### config.mk
export PLATFORM = asap7
export DESIGN_NAME = sema_seq_ctrl_flat
export DESIGN_NICKNAME = d
export VERILOG_FILES = /design/src/rtl/sema_seq_ctrl_if.sv /design/src/rtl/sema_seq_ctrl.sv /design/src/flat_wrapper.sv
export SDC_FILE = /design/constraint.sdc
export NUM_CORES = 1
export LEC_CHECK = 0
export ABC_AREA = 1
export BUFFER_PORTS_ARGS = -buffer_cell BUFx2_ASAP7_75t_R
export CORE_MARGIN = 0.75
export CORE_UTILIZATION = 55
export CORNER = BC
export DETAILED_ROUTE_END_ITERATION = 8
export HOLD_SLACK_MARGIN = 12.0
export PLACE_DENSITY = 0.77
export SLEW_MARGIN = 20
export SYNTH_ARGS = -nofsm -noshare
export SYNTH_HDL_FRONTEND = slang
export SYNTH_SLANG_ARGS = --single-unit
### constraint.sdc
# times in ps, capacitances in fF
create_clock -name clk -period 420 [get_ports clk]
set_clock_uncertainty 20 [all_clocks]
set_input_delay 63 -clock clk [delete_from_list [all_inputs] [get_ports clk]]
set_output_delay 63 -clock clk [all_outputs]
set_load 2 [all_outputs]
### src/rtl/sema_seq_ctrl_if.sv
// Signal bundle between the semaphore sequencer and its environment: raw requests
// and decoder results in, registered state/requests/lamps out.
interface sema_seq_ctrl_if;
    logic       p_btn;
    logic       w_sens;
    logic       s_sens;
    logic [3:0] next_st;
    logic [2:0] w_gyr_in;
    logic [2:0] s_gyr_in;
    logic [1:0] p_gr_in;

    logic [3:0] curr_st;
    logic       p_req;
    logic       w_req;
    logic       s_req;
    logic [2:0] w_gyr;
    logic [2:0] s_gyr;
    logic [1:0] p_gr;
    logic       step;

    modport master (
        output p_btn, w_sens, s_sens, next_st, w_gyr_in, s_gyr_in, p_gr_in,
        input  curr_st, p_req, w_req, s_req, w_gyr, s_gyr, p_gr, step
    );

    modport slave (
        input  p_btn, w_sens, s_sens, next_st, w_gyr_in, s_gyr_in, p_gr_in,
        output curr_st, p_req, w_req, s_req, w_gyr, s_gyr, p_gr, step
    );
endinterface

### src/rtl/sema_seq_ctrl.sv
// Sequential half of the traffic semaphore: state/lamp registers, sticky request
// latches, tick prescaler and per-state dwell timer feeding an external decoder.
module sema_seq_ctrl #(
    parameter int unsigned TICK_DIV     = 50_000_000,
    parameter int unsigned GREEN_TICKS  = 10,
    parameter int unsigned YELLOW_TICKS = 3,
    parameter int unsigned PED_TICKS    = 8,
    parameter int unsigned BLINK_TICKS  = 1
) (
    input  logic           clk,
    input  logic           rst_n,
    sema_seq_ctrl_if.slave bus
);
    localparam int unsigned PW = $clog2(TICK_DIV);
    localparam logic [PW-1:0] PRESC_MAX = PW'(TICK_DIV - 1);

    localparam logic [7:0] DW_GREEN  = 8'(GREEN_TICKS);
    localparam logic [7:0] DW_YELLOW = 8'(YELLOW_TICKS);
    localparam logic [7:0] DW_PED    = 8'(PED_TICKS);
    localparam logic [7:0] DW_BLINK  = 8'(BLINK_TICKS);

    localparam logic [3:0] ST_W_GREEN   = 4'd0;
    localparam logic [3:0] ST_S_GREEN   = 4'd3;
    localparam logic [3:0] ST_P_GREEN_W = 4'd6;
    localparam logic [3:0] ST_P_GREEN_S = 4'd7;

    logic [PW-1:0] presc_q, presc_d;
    logic [7:0]    dwell_q, dwell_d;
    logic [3:0]    st_q, st_d;
    logic [2:0]    w_gyr_q, w_gyr_d;
    logic [2:0]    s_gyr_q, s_gyr_d;
    logic [1:0]    p_gr_q, p_gr_d;
    logic          p_req_q, p_req_d;
    logic          w_req_q, w_req_d;
    logic          s_req_q, s_req_d;
    logic          step_q, step_d;

    logic tick;
    logic expired;
    logic advance;

    function automatic logic [7:0] dwell_of(input logic [3:0] st);
        logic [7:0] d;
        case (st)
            4'd0, 4'd3:             d = DW_GREEN;
            4'd1, 4'd2, 4'd4, 4'd5: d = DW_YELLOW;
            4'd6, 4'd7:             d = DW_PED;
            default:                d = DW_BLINK;
        endcase
        return d;
    endfunction

    assign tick    = (presc_q == PRESC_MAX);
    assign expired = (dwell_q <= 8'd1);
    // A step whose target equals the current state is a no-op, so green holds
    // with the dwell parked at 1 and the attempt repeats every tick.
    assign advance = tick && expired && (bus.next_st != st_q);

    // NOTE: every variable gets a default at the top so no path leaves it unassigned (no latches).
    always_comb begin
        presc_d = tick ? '0 : presc_q + PW'(1);
        dwell_d = dwell_q;
        st_d    = st_q;
        w_gyr_d = w_gyr_q;
        s_gyr_d = s_gyr_q;
        p_gr_d  = p_gr_q;
        step_d  = advance;

        if (tick && !expired) begin
            dwell_d = dwell_q - 8'd1;
        end

        if (advance) begin
            st_d    = bus.next_st;
            w_gyr_d = bus.w_gyr_in;
            s_gyr_d = bus.s_gyr_in;
            p_gr_d  = bus.p_gr_in;
            dwell_d = dwell_of(bus.next_st);
        end

        // Set has priority over the clear taken on entry to the serving state.
        w_req_d = bus.w_sens | (w_req_q & ~(advance && bus.next_st == ST_W_GREEN));
        s_req_d = bus.s_sens | (s_req_q & ~(advance && bus.next_st == ST_S_GREEN));
        p_req_d = bus.p_btn  | (p_req_q & ~(advance && (bus.next_st == ST_P_GREEN_W ||
                                                         bus.next_st == ST_P_GREEN_S)));
    end

    // NOTE: sequential state uses non-blocking assignments; reset is sampled on the clock edge.
    always_ff @(posedge clk) begin
        if (!rst_n) begin
            presc_q <= '0;
            dwell_q <= DW_GREEN;
            st_q    <= ST_W_GREEN;
            w_gyr_q <= 3'b100;
            s_gyr_q <= 3'b001;
            p_gr_q  <= 2'b01;
            p_req_q <= 1'b0;
            w_req_q <= 1'b0;
            s_req_q <= 1'b0;
            step_q  <= 1'b0;
        end else begin
            presc_q <= presc_d;
            dwell_q <= dwell_d;
            st_q    <= st_d;
            w_gyr_q <= w_gyr_d;
            s_gyr_q <= s_gyr_d;
            p_gr_q  <= p_gr_d;
            p_req_q <= p_req_d;
            w_req_q <= w_req_d;
            s_req_q <= s_req_d;
            step_q  <= step_d;
        end
    end

    assign bus.curr_st = st_q;
    assign bus.p_req   = p_req_q;
    assign bus.w_req   = w_req_q;
    assign bus.s_req   = s_req_q;
    assign bus.w_gyr   = w_gyr_q;
    assign bus.s_gyr   = s_gyr_q;
    assign bus.p_gr    = p_gr_q;
    assign bus.step    = step_q;
endmodule

### src/flat_wrapper.sv
// flat-port wrapper written by rule: the top's interface ports become plain ports
module sema_seq_ctrl_flat 
#(
    parameter int unsigned TICK_DIV     = 50_000_000,
    parameter int unsigned GREEN_TICKS  = 10,
    parameter int unsigned YELLOW_TICKS = 3,
    parameter int unsigned PED_TICKS    = 8,
    parameter int unsigned BLINK_TICKS  = 1
)
  (clk, rst_n, bus_p_btn, bus_w_sens, bus_s_sens, bus_next_st, bus_w_gyr_in, bus_s_gyr_in, bus_p_gr_in, bus_curr_st, bus_p_req, bus_w_req, bus_s_req, bus_w_gyr, bus_s_gyr, bus_p_gr, bus_step);
  sema_seq_ctrl_if bus_i ();
  input  logic clk;
  input  logic rst_n;
  input wire logic [$bits(bus_i.p_btn)-1:0] bus_p_btn;
  input wire logic [$bits(bus_i.w_sens)-1:0] bus_w_sens;
  input wire logic [$bits(bus_i.s_sens)-1:0] bus_s_sens;
  input wire logic [$bits(bus_i.next_st)-1:0] bus_next_st;
  input wire logic [$bits(bus_i.w_gyr_in)-1:0] bus_w_gyr_in;
  input wire logic [$bits(bus_i.s_gyr_in)-1:0] bus_s_gyr_in;
  input wire logic [$bits(bus_i.p_gr_in)-1:0] bus_p_gr_in;
  output wire logic [$bits(bus_i.curr_st)-1:0] bus_curr_st;
  output wire logic [$bits(bus_i.p_req)-1:0] bus_p_req;
  output wire logic [$bits(bus_i.w_req)-1:0] bus_w_req;
  output wire logic [$bits(bus_i.s_req)-1:0] bus_s_req;
  output wire logic [$bits(bus_i.w_gyr)-1:0] bus_w_gyr;
  output wire logic [$bits(bus_i.s_gyr)-1:0] bus_s_gyr;
  output wire logic [$bits(bus_i.p_gr)-1:0] bus_p_gr;
  output wire logic [$bits(bus_i.step)-1:0] bus_step;
  assign bus_i.p_btn = bus_p_btn;
  assign bus_i.w_sens = bus_w_sens;
  assign bus_i.s_sens = bus_s_sens;
  assign bus_i.next_st = bus_next_st;
  assign bus_i.w_gyr_in = bus_w_gyr_in;
  assign bus_i.s_gyr_in = bus_s_gyr_in;
  assign bus_i.p_gr_in = bus_p_gr_in;
  assign bus_curr_st = bus_i.curr_st;
  assign bus_p_req = bus_i.p_req;
  assign bus_w_req = bus_i.w_req;
  assign bus_s_req = bus_i.s_req;
  assign bus_w_gyr = bus_i.w_gyr;
  assign bus_s_gyr = bus_i.s_gyr;
  assign bus_p_gr = bus_i.p_gr;
  assign bus_step = bus_i.step;
  sema_seq_ctrl #(.TICK_DIV(TICK_DIV), .GREEN_TICKS(GREEN_TICKS), .YELLOW_TICKS(YELLOW_TICKS), .PED_TICKS(PED_TICKS), .BLINK_TICKS(BLINK_TICKS)) u_core (.clk(clk), .rst_n(rst_n), .bus(bus_i));
endmodule
# After elaboration in Yosys (flattened, before gate mapping)
# Memories as Yosys holds them, arrays and structs flattened.
# Index checks and enable logic that the tools add are counted.
# Widths: inputs -> output; s select.
[totals] ff_bits=50 rom_bits=24 inputBits=17 output_inout_bits=16 elab_cells=43 n_memories=1
[memory_table] name="(name not given)" depth=8 width=3 read_ports=1 rd_clocked_by_memory_dff=0 write_ports=0 line="sema_seq_ctrl.sv:44" source="case (st)"
[op_classes] add_sub_neg=2 n_lt_le_gt_ge=1 n_eq_ne=5 n_mux=3 bitwise=10 n_reduce_logical=11
[ops] op="$add 26x1->26 const B" count=1
[ops] op="$eq 26x26->1 const B" count=1
[ops] op="$mux 8" count=3
[ops] op="$eq 4x3->1 const B" count=2
[ops] op="$le 8x1->1 const B" count=1
[ops] op="$sub 8x1->8 const B" count=1
[ops] op="$logic_and 1x1->1" count=6
[ops] op="$eq 4x2->1 const B" count=1
[ops] op="$logic_not 4->1" count=1
[ops] op="$ne 4x4->1" count=1
[ops] op="$not 1->1" count=4
[ops] op="$and 1x1->1" count=3
[ops] op="$or 1x1->1" count=3
[ops] op="$reduce_bool 2->1" count=1
[ops] op="$reduce_or 2->1" count=1
[ops] op="$logic_not 1->1" count=1
[ops] op="$logic_or 1x1->1" count=1

# Longest topological paths before layout
# Gate-level depths: netlist of run 1.
[logic_depth] word_depth=7 ltp_mapped=11 depth_no_buf=10

# Worst setup path before layout of run 1
# Ideal clock, no wire load.
[synth_path] path_type="input to register" from="input bus_next_st[1]" to="register u_core.st_q[3] (netlist: u_core.bus.curr_st[3])" arrival_ps=188.2 required_time_ps=384.9 setup_slack_ps=196.7 path_stages=8 n_path_buf=1 cell_sequence="XOR2x2 -> AND2x2 -> AOI21x1 -> INVx1 -> NOR2x2 -> BUFx3 -> NOR2x1 -> OA21x2"
[synth_via] elab_chain_cells=2
[synth_rtl] element="start, declared" line="flat_wrapper.sv:17" source="input wire logic [$bits(bus_i.next_st)-1:0] bus_next_st;"
[synth_rtl] element="$ne 4x4->1" line="sema_seq_ctrl.sv:57" source="assign advance = tick && expired && (bus.next_st != st_q);"
[synth_rtl] element="$logic_and 1x1->1" line="sema_seq_ctrl.sv:57"
[synth_rtl] element="end signal, assigned" line="sema_seq_ctrl.sv:104" source="st_q <= st_d;"
[synth_rtl] element="end, declared" line="sema_seq_ctrl.sv:29" source="logic [3:0] st_q, st_d;"
# Every way passes these cells.
# A chain may end at the register's enable or synchronous reset.

# Worst setup path after layout of run 1
[layout_path] from="register u_core.presc_q[20]" to="register u_core.w_gyr_q[1] (netlist: u_core.bus.w_gyr[1])"
[layout_via] elab_chain_cells=3
[layout_rtl] element="start, declared" line="sema_seq_ctrl.sv:27" source="logic [PW-1:0] presc_q, presc_d;"
[layout_rtl] element="start signal, assigned" line="sema_seq_ctrl.sv:102" source="presc_q <= presc_d;"
[layout_rtl] element="$eq 26x26->1" line="sema_seq_ctrl.sv:53" source="assign tick = (presc_q == PRESC_MAX);"
[layout_rtl] element="$logic_and 1x1->1 (2 in series)" line="sema_seq_ctrl.sv:57"
[layout_rtl] element="end signal, assigned" line="sema_seq_ctrl.sv:105" source="w_gyr_q <= w_gyr_d;"
[layout_rtl] element="end, declared" line="sema_seq_ctrl.sv:30" source="logic [2:0] w_gyr_q, w_gyr_d;"
# Every way passes these cells.

==> run_results.csv, run 1 <==
group,metric,value,unit
placement,gp_routability_congestion,0.5457,
global_routing,use_m2,0.1728,
final_layout,layout.area.seq,14.58,um^2
final_layout,multi_input_comb_area,26.61,um^2
timing,timing_worst_slew_pin_value,102.6,ps
timing,timing.fmax,3886,MHz
global_routing,grt_util_m4,0.02485,
floorplan,pin_count,33,
detailed_routing,wl_per_cell,1.377,um
global_routing,gr-total-overflow,0,
cts,cts.sinks,50,
synth,synthCells,377,
setup_path,critical_path_required,447,ps
worst_hold_path,worstHoldPathType,"in -> reg",
final_layout,num-fill-cells,428,
setup_path,critical_path_peak_fanout,21,
synth,netlist_top_cells_area,"DFFHQNx1_ASAP7_75t_R, NAND2x1_ASAP7_75t_R, NOR2x1_ASAP7_75t_R",
final_layout,finalNonFillerCells,480,
timing,finalHoldViolations,0,
floorplan,design.die.area,111.2,um^2
synth,synth.most_common_cell,"NAND2x1_ASAP7_75t_R",
synth,postSynthRegisterBits,50,
pwr,clkPwrFrac,0.315,
cts,htreeDepth,2,
cts,later_pin_clock_latency_in_the_skew_report,45,ps
pwr,switching_share,0.2779,
timing,setup_violations,0,
detailed_routing,detailroute.via_count,2861,
setup_path,worstSetupStartpointType,"flip-flop",
synth,synth.distinct_cells,28,
setup_path,critical_path.max_stage_delay,61,ps
detailed_routing,drt_first_iter_violations,60,
synth,async_s_r_ff_share_synth,0,
pwr,power.sequential.fraction,0.609,
global_routing,grt_busiest_layer,"M2",
floorplan,chipHeight,10.55,um
setup_path,crit_type,"reg -> reg",
detailed_routing,drtPass1Iterations,4,
global_routing,groute.usage.overall,0.07820,
outcome,status,"finished, final reports clean",
cts,post_cts.repair.setup_buffers,0,
pwr,leakage_power_of_the_design,29.68,nW
synth,fraction_of_the_yosys_area_taken_by_sequential_cells,0.3238,
setup_path,crit_path_cell_trace,"NOR2x2 -> NAND2x2 -> NOR3x2 -> NAND2x2 -> NOR2x2 -> AND2x2 -> OA21x2",
synth,netlist.top_cell.by_area,"DFFHQNx1_ASAP7_75t_R",
floorplan,placeableCoreArea,80.35,um^2
detailed_routing,number_of_antenna_violating_nets_in_the_routed_design,0,
setup_path,crit_path_top_delay_cell,"DFFHQNx1_ASAP7_75t_R",
timing,grt_setup_unrepaired,"no",
synth,synthFlopType,"DFFHQNx1_ASAP7_75t_R",
cts,clock_pin_slew_worst_setup_and_hold_paths,40,ps
setup_path,reg2reg_depth,7,
pwr,power_density,6033,nW/um^2
floorplan,die_w,10.55,um
global_routing,grt_first_pass_wirelength,1154,um
final_layout,drive_above_1_share,0.2705,
pwr,ir_worst_vdd,2.735,mV
placement,place.port_buffers,32,
global_routing,grt_use_m3,0.1631,
cts,tritoncts,"built",
timing,setup_total_neg_slack,0,ps
worst_hold_path,whs_path_depth,3,
timing,timing.slew.headroom,0.6795,
timing,fin_crit,257.3,ps
timing,fin_crit_sh,0.6127,
synth,synthesis.area_per_instance,0.1194,um^2
synth,yosysTopAreaCellShare,0.3238,
setup_path,worstPathArrival,284,ps
cts,numCtsBuffers,5,
final_layout,area_growth_syn_to_layout,9.586,%
synth,yosysWarningCount,1,
job,drv.max_cap_violation_count,0,
synth,synth.cell_area,45.02,um^2
pwr,power.switching,0.08272,mW
floorplan,starting_density,0.5603,
placement,dp_hpwl,508.3,um
detailed_routing,drc_errors,0,
final_layout,final_nets,430,
synth,top_post_synthesis_cells_by_count,"NAND2x1_ASAP7_75t_R, INVx1_ASAP7_75t_R, NOR2x1_ASAP7_75t_R",
cts,clock_tree.buffer_depth,2,
detailed_routing,drt-total-wl,661,um
cts,ctsRootBufferMaster,"BUFx2_ASAP7_75t_R",
floorplan,placementRows,33,
timing,fin_max_slew_vios,0,
global_routing,grt_max_degree,24,
setup_path,critPathCaptureType,"flip-flop",
global_routing,first_global_vias,2841,
synth,syn_nets,394,
detailed_routing,drt-vias-per-instance,5.960,
pwr,cellInternalPower,0.2149,mW
placement,dp.cells,466,
pwr,share_of_total_power_in_combinational_logic,0.075,
final_layout,n_antenna_cell,0,
==> repair_timing <==
action | in CTS | in global routing
endpoints found under the hold margin | 6 | 0
gates resized for setup | 0 | 0
hold buffers | 6 | 0
==> critical path: cells and delay by family, from the launching register on <==
family             cells  cell delay (ps)
AOI/OAI and AO/OA      1               16
DFF                    1               61
and+or+nand+nor        6              154
==> layout by cell type, fill, tap and decap left out <==
cell type	synthesis	routed
NAND2x1_ASAP7_75t_R	59	59
INVx1_ASAP7_75t_R	58	58
NOR2x1_ASAP7_75t_R	54	54
DFFHQNx1_ASAP7_75t_R	50	50
BUFx2_ASAP7_75t_R	3	43
AND3x1_ASAP7_75t_R	22	22
AND2x2_ASAP7_75t_R	18	18
OA21x2_ASAP7_75t_R	17	17
AOI21x1_ASAP7_75t_R	15	15
NAND3x1_ASAP7_75t_R	14	14
XOR2x2_ASAP7_75t_R	9	9
OAI21x1_ASAP7_75t_R	8	8
AO21x1_ASAP7_75t_R	8	8
AND4x1_ASAP7_75t_R	7	7
XNOR2x2_ASAP7_75t_R	5	5
NOR2x2_ASAP7_75t_R	4	4
NAND2x2_ASAP7_75t_R	4	4
OR2x2_ASAP7_75t_R	3	3
OR4x1_ASAP7_75t_R	3	3
INVx2_ASAP7_75t_R	2	2
AND3x2_ASAP7_75t_R	2	2
NOR3x1_ASAP7_75t_R	2	2
AOI211x1_ASAP7_75t_R	2	2
INVx5_ASAP7_75t_R	0	2
NOR3x2_ASAP7_75t_R	1	1
INVx4_ASAP7_75t_R	1	1
INVx8_ASAP7_75t_R	0	1
==> worst paths after layout <==
check	start	to	slack (ps)
setup / recovery	u_core.presc_q[20]	u_core.bus.w_gyr[1]	163
hold / removal	bus_s_gyr_in[2]	u_core.bus.s_gyr[2]	21
setup reg to reg	u_core.presc_q[20]	u_core.bus.w_gyr[1]	163
hold reg to reg	u_core.presc_q[15]	u_core.presc_q[15]	21
==> power groups by stage <==
stage                     registers, mW  clock network (mW)  logic, mW
final                             0.181              0.0938     0.0225
after global placement            0.188                   0     0.0212
after global routing              0.182               0.101     0.0237
after detailed placement          0.188                   0     0.0214
after CTS                         0.181              0.0957     0.0226
after floorplan                   0.188                   0     0.0164
==> sequential cells by signal (all words and copies together), names as in the netlist <==
register            flops
u_core.presc_q         26
u_core.dwell_q          8
u_core.bus.curr_st      4
u_core.bus.s_gyr        3
u_core.bus.w_gyr        3
u_core.bus.p_gr         2
u_core.bus.p_req        1
u_core.bus.s_req        1
u_core.bus.step         1
u_core.bus.w_req        1
==> metal layers <==
layer / wire length, um / vias up
M5: 13 / 0
M7: 0 / -
M3: 325 / 84
M2: 285 / 1517
M1: - / 1244
M4: 37 / 16
M6: 0 / 0
==> per-stage QoR <==
stage                     worst slack, ps    util  instance area, um^2  total power [mW]  hold slack, ps
after CTS                           163.2  0.6140                49.34            0.2997           20.09
final                               162.7  0.6140                49.34            0.2977           20.72
after global routing                154.5  0.6140                49.34            0.3065           17.34
after detailed placement            156.1  0.5997                48.19            0.2095           19.52
after global placement              158.4  0.5997                48.19            0.2094           18.99
after floorplan                     196.7       -                45.02            0.2045           17.99
==> cells by family after synthesis <==
logic type | after synthesis | share of synthesized area
DFF | 50 | 0.3238
and+or+nand+nor | 193 | 0.4197
buffers and inverters | 70 | 0.08517
AOI/OAI and AO/OA | 50 | 0.1214
xor gates and xnor gates | 14 | 0.04987
==> final cells by class <==
cell class                 count  area share
multi-input combinational    257      0.5393
sequential                    50      0.2955
timing repair buffer          38     0.05615
inverter                      61     0.05556
tap                           66     0.03901
clock buffer                   5    0.007388
clock inverter                 3    0.007092
(Power assumes the default switching activity.)
==> run 2, diff against run 1 <==
CORE_UTILIZATION = 54   (was 55)
PLACE_DENSITY = 0.78   (was 0.77)
clock period = 236 ps   (was 420 ps; I/O delays follow)
==> run 2 against run 1 <==
Compared with the run above: cell count grew 12%; sequential power grew 78%; total power grew 100%; count of clock-buffer cells in the layout grew 2; highest routed layer unchanged; largest power group unchanged; critical path depth grew 1.
==> run_results.csv, run 2 (same netlist as run 1, synthesis figures left out) <==
group,metric,value,unit
pwr,leakage_power_of_the_design,35.84,nW
pwr,switching_share,0.2319,
timing,timing.slew.headroom,0.8387,
placement,place.port_buffers,32,
global_routing,use_m2,0.1809,
worst_hold_path,worstHoldPathType,"in -> reg",
final_layout,largest_register_ff_count,26,
global_routing,groute.usage.overall,0.08928,
pwr,ir_worst_vdd,3.552,mV
detailed_routing,wl_per_cell,1.448,um
global_routing,grt_first_pass_wirelength,1317,um
cts,later_pin_clock_latency_in_the_skew_report,44,ps
global_routing,first_global_vias,3238,
cts,htreeDepth,2,
floorplan,chipHeight,10.63,um
timing,setup_violations,0,
global_routing,grt_use_m3,0.1992,
timing,timing.fmax,4386,MHz
setup_path,critical_path.top_delay_family,"simple AND/OR/NAND/NOR gates",
final_layout,area_growth_syn_to_layout,21.28,%
timing,setup_ws,7.977,ps
cts,ctsRootBufferMaster,"BUFx2_ASAP7_75t_R",
setup_path,critical_path_peak_fanout,8,
final_layout,register_with_the_most_flip_flops,"u_core.presc_q",
placement,dp_hpwl,576.4,um
cts,clock_tree.buffer_depth,2,
detailed_routing,drc_errors,0,
global_routing,gr-total-overflow,0,
pwr,clkPwrFrac,0.382,
cts,tritoncts,"built",
final_layout,layout.area.seq,14.58,um^2
floorplan,placeableCoreArea,80.83,um^2
setup_path,crit_type,"reg -> reg",
detailed_routing,number_of_antenna_violating_nets_in_the_routed_design,0,
cts,clock_pin_slew_worst_setup_and_hold_paths,39,ps
setup_path,regToRegEndpoint,"u_core.dwell_q[2]",
global_routing,grt_max_degree,21,
detailed_routing,drt-total-wl,779,um
outcome,status,"finished, final reports clean",
final_layout,most_frequent_standard_cell_in_the_layout_excluding_fill_and_tap_cells,"BUFx2_ASAP7_75t_R",
setup_path,critPathCaptureType,"flip-flop",
final_layout,final_nets,488,
setup_path,critical_path.max_stage_delay,54,ps
timing,finalHoldViolations,0,
pwr,power.sequential.fraction,0.532,
cts,cts.sinks,50,
timing,grt_setup_unrepaired,"no",
worst_hold_path,worst_hold_startpoint,"bus_w_gyr_in[2]",
detailed_routing,detailroute.via_count,3134,
detailed_routing,drt-vias-per-instance,5.825,
timing,timing_worst_slew_pin_value,51.61,ps
setup_path,critical_path_buf_inv_count,1,
pwr,cellInternalPower,0.4656,mW
placement,gp_routability_congestion,0.5668,
floorplan,design.die.area,113.0,um^2
timing,fin_max_slew_vios,0,
setup_path,worst-r2r-setup-slack,8,ps
worst_hold_path,whs_endpoint,"u_core.bus.w_gyr[2]",
final_layout,num-fill-cells,414,
setup_path,crit_path_top_delay_cell,"DFFHQNx1_ASAP7_75t_R",
floorplan,pin_count,33,
floorplan,placementRows,33,
global_routing,grt_util_m4,0.02179,
floorplan,starting_density,0.5570,
global_routing,grt_busiest_layer,"M3",
setup_path,critical_path_required,247,ps
job,drv.max_cap_violation_count,0,
setup_path,r2r-start,"u_core.presc_q[21]",
timing,fin_crit_sh,0.9662,
pwr,power_density,11100,nW/um^2
detailed_routing,drt_first_iter_violations,27,
setup_path,worstSetupStartpointType,"flip-flop",
final_layout,multi_input_comb_area,26.61,um^2
floorplan,die_w,10.63,um
setup_path,reg2reg_depth,8,
cts,numCtsBuffers,5,
final_layout,final_cell_mix,"BUFx2_ASAP7_75t_R, NAND2x1_ASAP7_75t_R, INVx1_ASAP7_75t_R, NOR2x1_ASAP7_75t_R, DFFHQNx1_ASAP7_75t_R",
setup_path,worstPathArrival,239,ps
pwr,power.switching,0.1406,mW
placement,place_ws,11.04,ps
timing,fin_crit,228.0,ps
worst_hold_path,whs_path_depth,6,
setup_path,crit_path_cell_trace,"NOR2x2 -> NAND2x2 -> NOR3x2 -> NAND2x2 -> BUFx3 -> NOR2x2 -> OR2x2 -> AOI21x1",
final_layout,n_antenna_cell,0,
timing,setup_total_neg_slack,0,ps
final_layout,drive_above_1_share,0.3623,
pwr,share_of_total_power_in_combinational_logic,0.086,
detailed_routing,drtPass1Iterations,3,
==> run 2: cell count changes in the layout (fill, tap and decap cells not counted), sizes merged <==
cell,previous run,this run
INV,64,62
BUF,43,103
==> run 2: power by group through the flow <==
stage	sequential (mW)	clock (mW)	combinational, mW
5_1_grt	0.323	0.241	0.0549
4_1_cts	0.322	0.233	0.0512
2_1_floorplan	0.335	0	0.0292
3_5_place_dp	0.335	0	0.0395
6_report	0.322	0.231	0.0524
3_3_place_gp	0.335	0	0.0392
==> run 2: worst max-delay path by stage <==
stage               cells past startpoint                from                     to
floorplan                              10  u_core.presc_q[17]  u_core.bus.curr_st[3]
global placement                        9   u_core.presc_q[2]      u_core.dwell_q[6]
detailed placement                      9   u_core.presc_q[2]      u_core.dwell_q[7]
CTS                                     9   u_core.presc_q[2]      u_core.dwell_q[7]
global route                           10  u_core.presc_q[19]      u_core.dwell_q[2]
finish                                  8  u_core.presc_q[21]      u_core.dwell_q[2]
==> run 2: stage by stage <==
stage | util | area [um^2] | hold WS [ps] | std cells | total power [mW]
6_report | 0.6755 | 54.60 | 17.68 | 538 | 0.6062
4_1_cts | 0.6656 | 53.80 | 16.78 | 529 | 0.6062
2_1_floorplan | - | 45.02 | 17.99 | 377 | 0.3639
5_1_grt | 0.6755 | 54.60 | 16.56 | 538 | 0.6185
3_3_place_gp | 0.6199 | 50.11 | 19.73 | 486 | 0.3739
3_5_place_dp | 0.6199 | 50.11 | 19.84 | 486 | 0.3742
==> run 2: worst register-to-register path, stage delays in order, from the launching register on <==
cell                  delay (ps)
DFFHQNx1_ASAP7_75t_R          54
NOR2x2_ASAP7_75t_R            17
NAND2x2_ASAP7_75t_R           19
NOR3x2_ASAP7_75t_R            20
NAND2x2_ASAP7_75t_R           19
BUFx3_ASAP7_75t_R             21
NOR2x2_ASAP7_75t_R            16
OR2x2_ASAP7_75t_R             24
AOI21x1_ASAP7_75t_R            8
==> run 2: layout make-up <==
type / count / share of cell area
Clock buffer: 7 / 0.01896
Clock inverter: 1 / 0.001869
Inverter: 61 / 0.05047
Multi-Input combinational cell: 257 / 0.4873
Sequential cell: 50 / 0.2670
Tap cell: 66 / 0.03525
Timing Repair Buffer: 96 / 0.1391
==> run 2: layer usage <==
metal  part of all wire  routed length [um]
M7                    0                   0
M6                    0                   0
M5                0.033                  26
M4                0.050                  39
M3                 0.55                 427
M2                 0.37                 285
==> run 2: timing repair <==
item,in CTS,in global routing
resized for setup,0,1
setup buffers,0,9
hold buffers,35,0
setup endpoints to repair,0,8
hold endpoints to repair,25,0
==> run 3, diff against run 2 <==
CELL_PAD_IN_SITES_DETAIL_PLACEMENT = 0   (was default)
CELL_PAD_IN_SITES_GLOBAL_PLACEMENT = 1   (was default)
CORE_UTILIZATION = 42   (was 54)
PLACE_DENSITY = default   (was 0.78)
PLACE_DENSITY_LB_ADDON = 0.1   (was default)
==> run 3 against run 2 <==
Compared with the run above: design area decreased by 0.32%; worst hold slack improved by 0.71 ps; critical path depth decreased by 2; largest cell class unchanged; non-clock buffer count decreased by 7; die area increased by 24%; cell count increased by 0.56%; count of clock-buffer cells in the layout unchanged; core utilization decreased by 16 points; clock power increased by 9%; sequential cell count unchanged; global-route usage decreased by 1.6 points; highest routed layer unchanged.
==> run_results.csv, run 3 (same netlist as run 1, synthesis figures left out) <==
group,metric,value,unit
outcome,status,"finished, final reports clean",
detailed_routing,detailroute.via_count,3064,
cts,numCtsBuffers,5,
cts,cts.sinks,50,
global_routing,gr-total-overflow,0,
final_layout,most_frequent_standard_cell_in_the_layout_excluding_fill_and_tap_cells,"BUFx2_ASAP7_75t_R",
detailed_routing,drt-vias-per-instance,5.664,
floorplan,die_w,11.85,um
pwr,share_of_total_power_in_combinational_logic,0.081,
cts,later_pin_clock_latency_in_the_skew_report,44,ps
placement,place_ws,10.44,ps
pwr,cellInternalPower,0.4876,mW
placement,place.port_buffers,32,
floorplan,placementRows,38,
cts,tritoncts,"built",
global_routing,grt_max_degree,23,
placement,dp_hpwl,597.2,um
detailed_routing,drt_first_iter_violations,47,
pwr,power_density,11460,nW/um^2
floorplan,chipHeight,11.85,um
pwr,power.switching,0.1362,mW
final_layout,final_cell_mix,"BUFx2_ASAP7_75t_R, NAND2x1_ASAP7_75t_R, INVx1_ASAP7_75t_R, NOR2x1_ASAP7_75t_R, DFFHQNx1_ASAP7_75t_R",
setup_path,reg2reg_depth,6,
placement,gp_routability_congestion,0.5443,
timing,fin_crit_sh,0.9534,
cts,clock_pin_slew_worst_setup_and_hold_paths,36,ps
timing,timing_worst_slew_pin_value,57.74,ps
floorplan,pin_count,33,
worst_hold_path,worstHoldPathType,"in -> reg",
detailed_routing,wl_per_cell,1.460,um
timing,setup_total_neg_slack,0,ps
timing,holdWs,18.39,ps
cts,clock_tree.buffer_depth,2,
setup_path,worstPathArrival,240,ps
cts,ctsRootBufferMaster,"BUFx2_ASAP7_75t_R",
pwr,ir_worst_vdd,5.615,mV
timing,setup_violations,0,
floorplan,placeableCoreArea,105.8,um^2
floorplan,design.die.area,140.5,um^2
timing,fin_crit,225.0,ps
job,drv.max_cap_violation_count,0,
pwr,clkPwrFrac,0.402,
pwr,power.sequential.fraction,0.517,
timing,setup_ws,11.00,ps
setup_path,critPathCaptureType,"flip-flop",
timing,fin_max_slew_vios,0,
final_layout,num-fill-cells,602,
timing,timing.slew.headroom,0.8196,
floorplan,starting_density,0.4255,
detailed_routing,drtPass1Iterations,2,
final_layout,area_growth_syn_to_layout,20.89,%
final_layout,final_nets,482,
setup_path,critical_path_required,251,ps
final_layout,n_antenna_cell,0,
worst_hold_path,whs_path_depth,5,
detailed_routing,number_of_antenna_violating_nets_in_the_routed_design,0,
timing,grt_setup_unrepaired,"no",
detailed_routing,drc_errors,0,
timing,timing.fmax,4444,MHz
global_routing,grt_first_pass_wirelength,1307,um
setup_path,critical_path_peak_fanout,6,
pwr,report.power.total,0.6238,mW
final_layout,drive_above_1_share,0.3527,
detailed_routing,drt-total-wl,790,um
cts,htreeDepth,2,
setup_path,worstSetupStartpointType,"flip-flop",
final_layout,largest_register_ff_count,26,
pwr,switching_share,0.2183,
pwr,leakage_power_of_the_design,35.14,nW
global_routing,first_global_vias,2974,
setup_path,crit_type,"reg -> reg",
timing,finalHoldViolations,0,
final_layout,register_with_the_most_flip_flops,"u_core.presc_q",
global_routing,groute.usage.overall,0.07346,
-- run 3: power by group through the flow --
stage          combinational (mW)  sequential (mW)  clock [mW]
3_5_place_dp               0.0389            0.335           0
6_report                   0.0503            0.323       0.251
2_1_floorplan              0.0292            0.335           0
4_1_cts                    0.0498            0.323       0.256
5_1_grt                    0.0529            0.323       0.265
3_3_place_gp               0.0388            0.335           0
-- run 3: final timing paths --
check / startpoint / endpoint / slack, ps
setup / recovery: u_core.presc_q[9] / u_core.presc_q[21] / 11
hold / removal: bus_next_st[3] / u_core.bus.p_req / 18
setup reg to reg: u_core.presc_q[9] / u_core.presc_q[21] / 11
hold reg to reg: u_core.presc_q[15] / u_core.presc_q[15] / 21
-- run 3: worst max-delay path, stage by stage (launching register included) --
cell	delay [ps]
DFFHQNx1_ASAP7_75t_R	53
INVx1_ASAP7_75t_R	18
AND4x1_ASAP7_75t_R	32
AND3x1_ASAP7_75t_R	34
NAND2x1_ASAP7_75t_R	26
OA21x2_ASAP7_75t_R	23
NOR2x1_ASAP7_75t_R	7
-- run 3: layout make-up --
class | count | area, um^2 | share of cell area
repair inverters | 1 | 0.07290 | 0.001339
clock buffers | 7 | 1.239 | 0.02277
flip-flops and latches | 50 | 14.58 | 0.2679
repair buffers | 89 | 6.940 | 0.1275
inverters | 61 | 2.770 | 0.05090
multi-input cells | 257 | 26.61 | 0.4889
well taps | 76 | 2.216 | 0.04072
-- run 3: metal layers --
metal	vias to the layer above	routed length [um]	track usage
M7	-	0	0
M6	0	0	0
M5	0	13	0.01779
M4	14	37	0.02443
M3	79	399	0.1520
M2	1624	339	0.1629
M1	1347	-	-
-- run 3: per-stage QoR --
stage	util	cell area, um^2	instances
after floorplan	-	45.02	377
after global placement	0.4774	50.52	498
after detailed placement	0.4774	50.52	498
after CTS	0.5125	54.24	539
after global routing	0.5143	54.43	541
final	0.5143	54.43	541
-- run 3: timing repair --
item                       CTS  global route
hold buffers                34             0
resized for setup            0             3
hold endpoints to repair    18             0
setup endpoints to repair    0             7
setup buffers                0             1
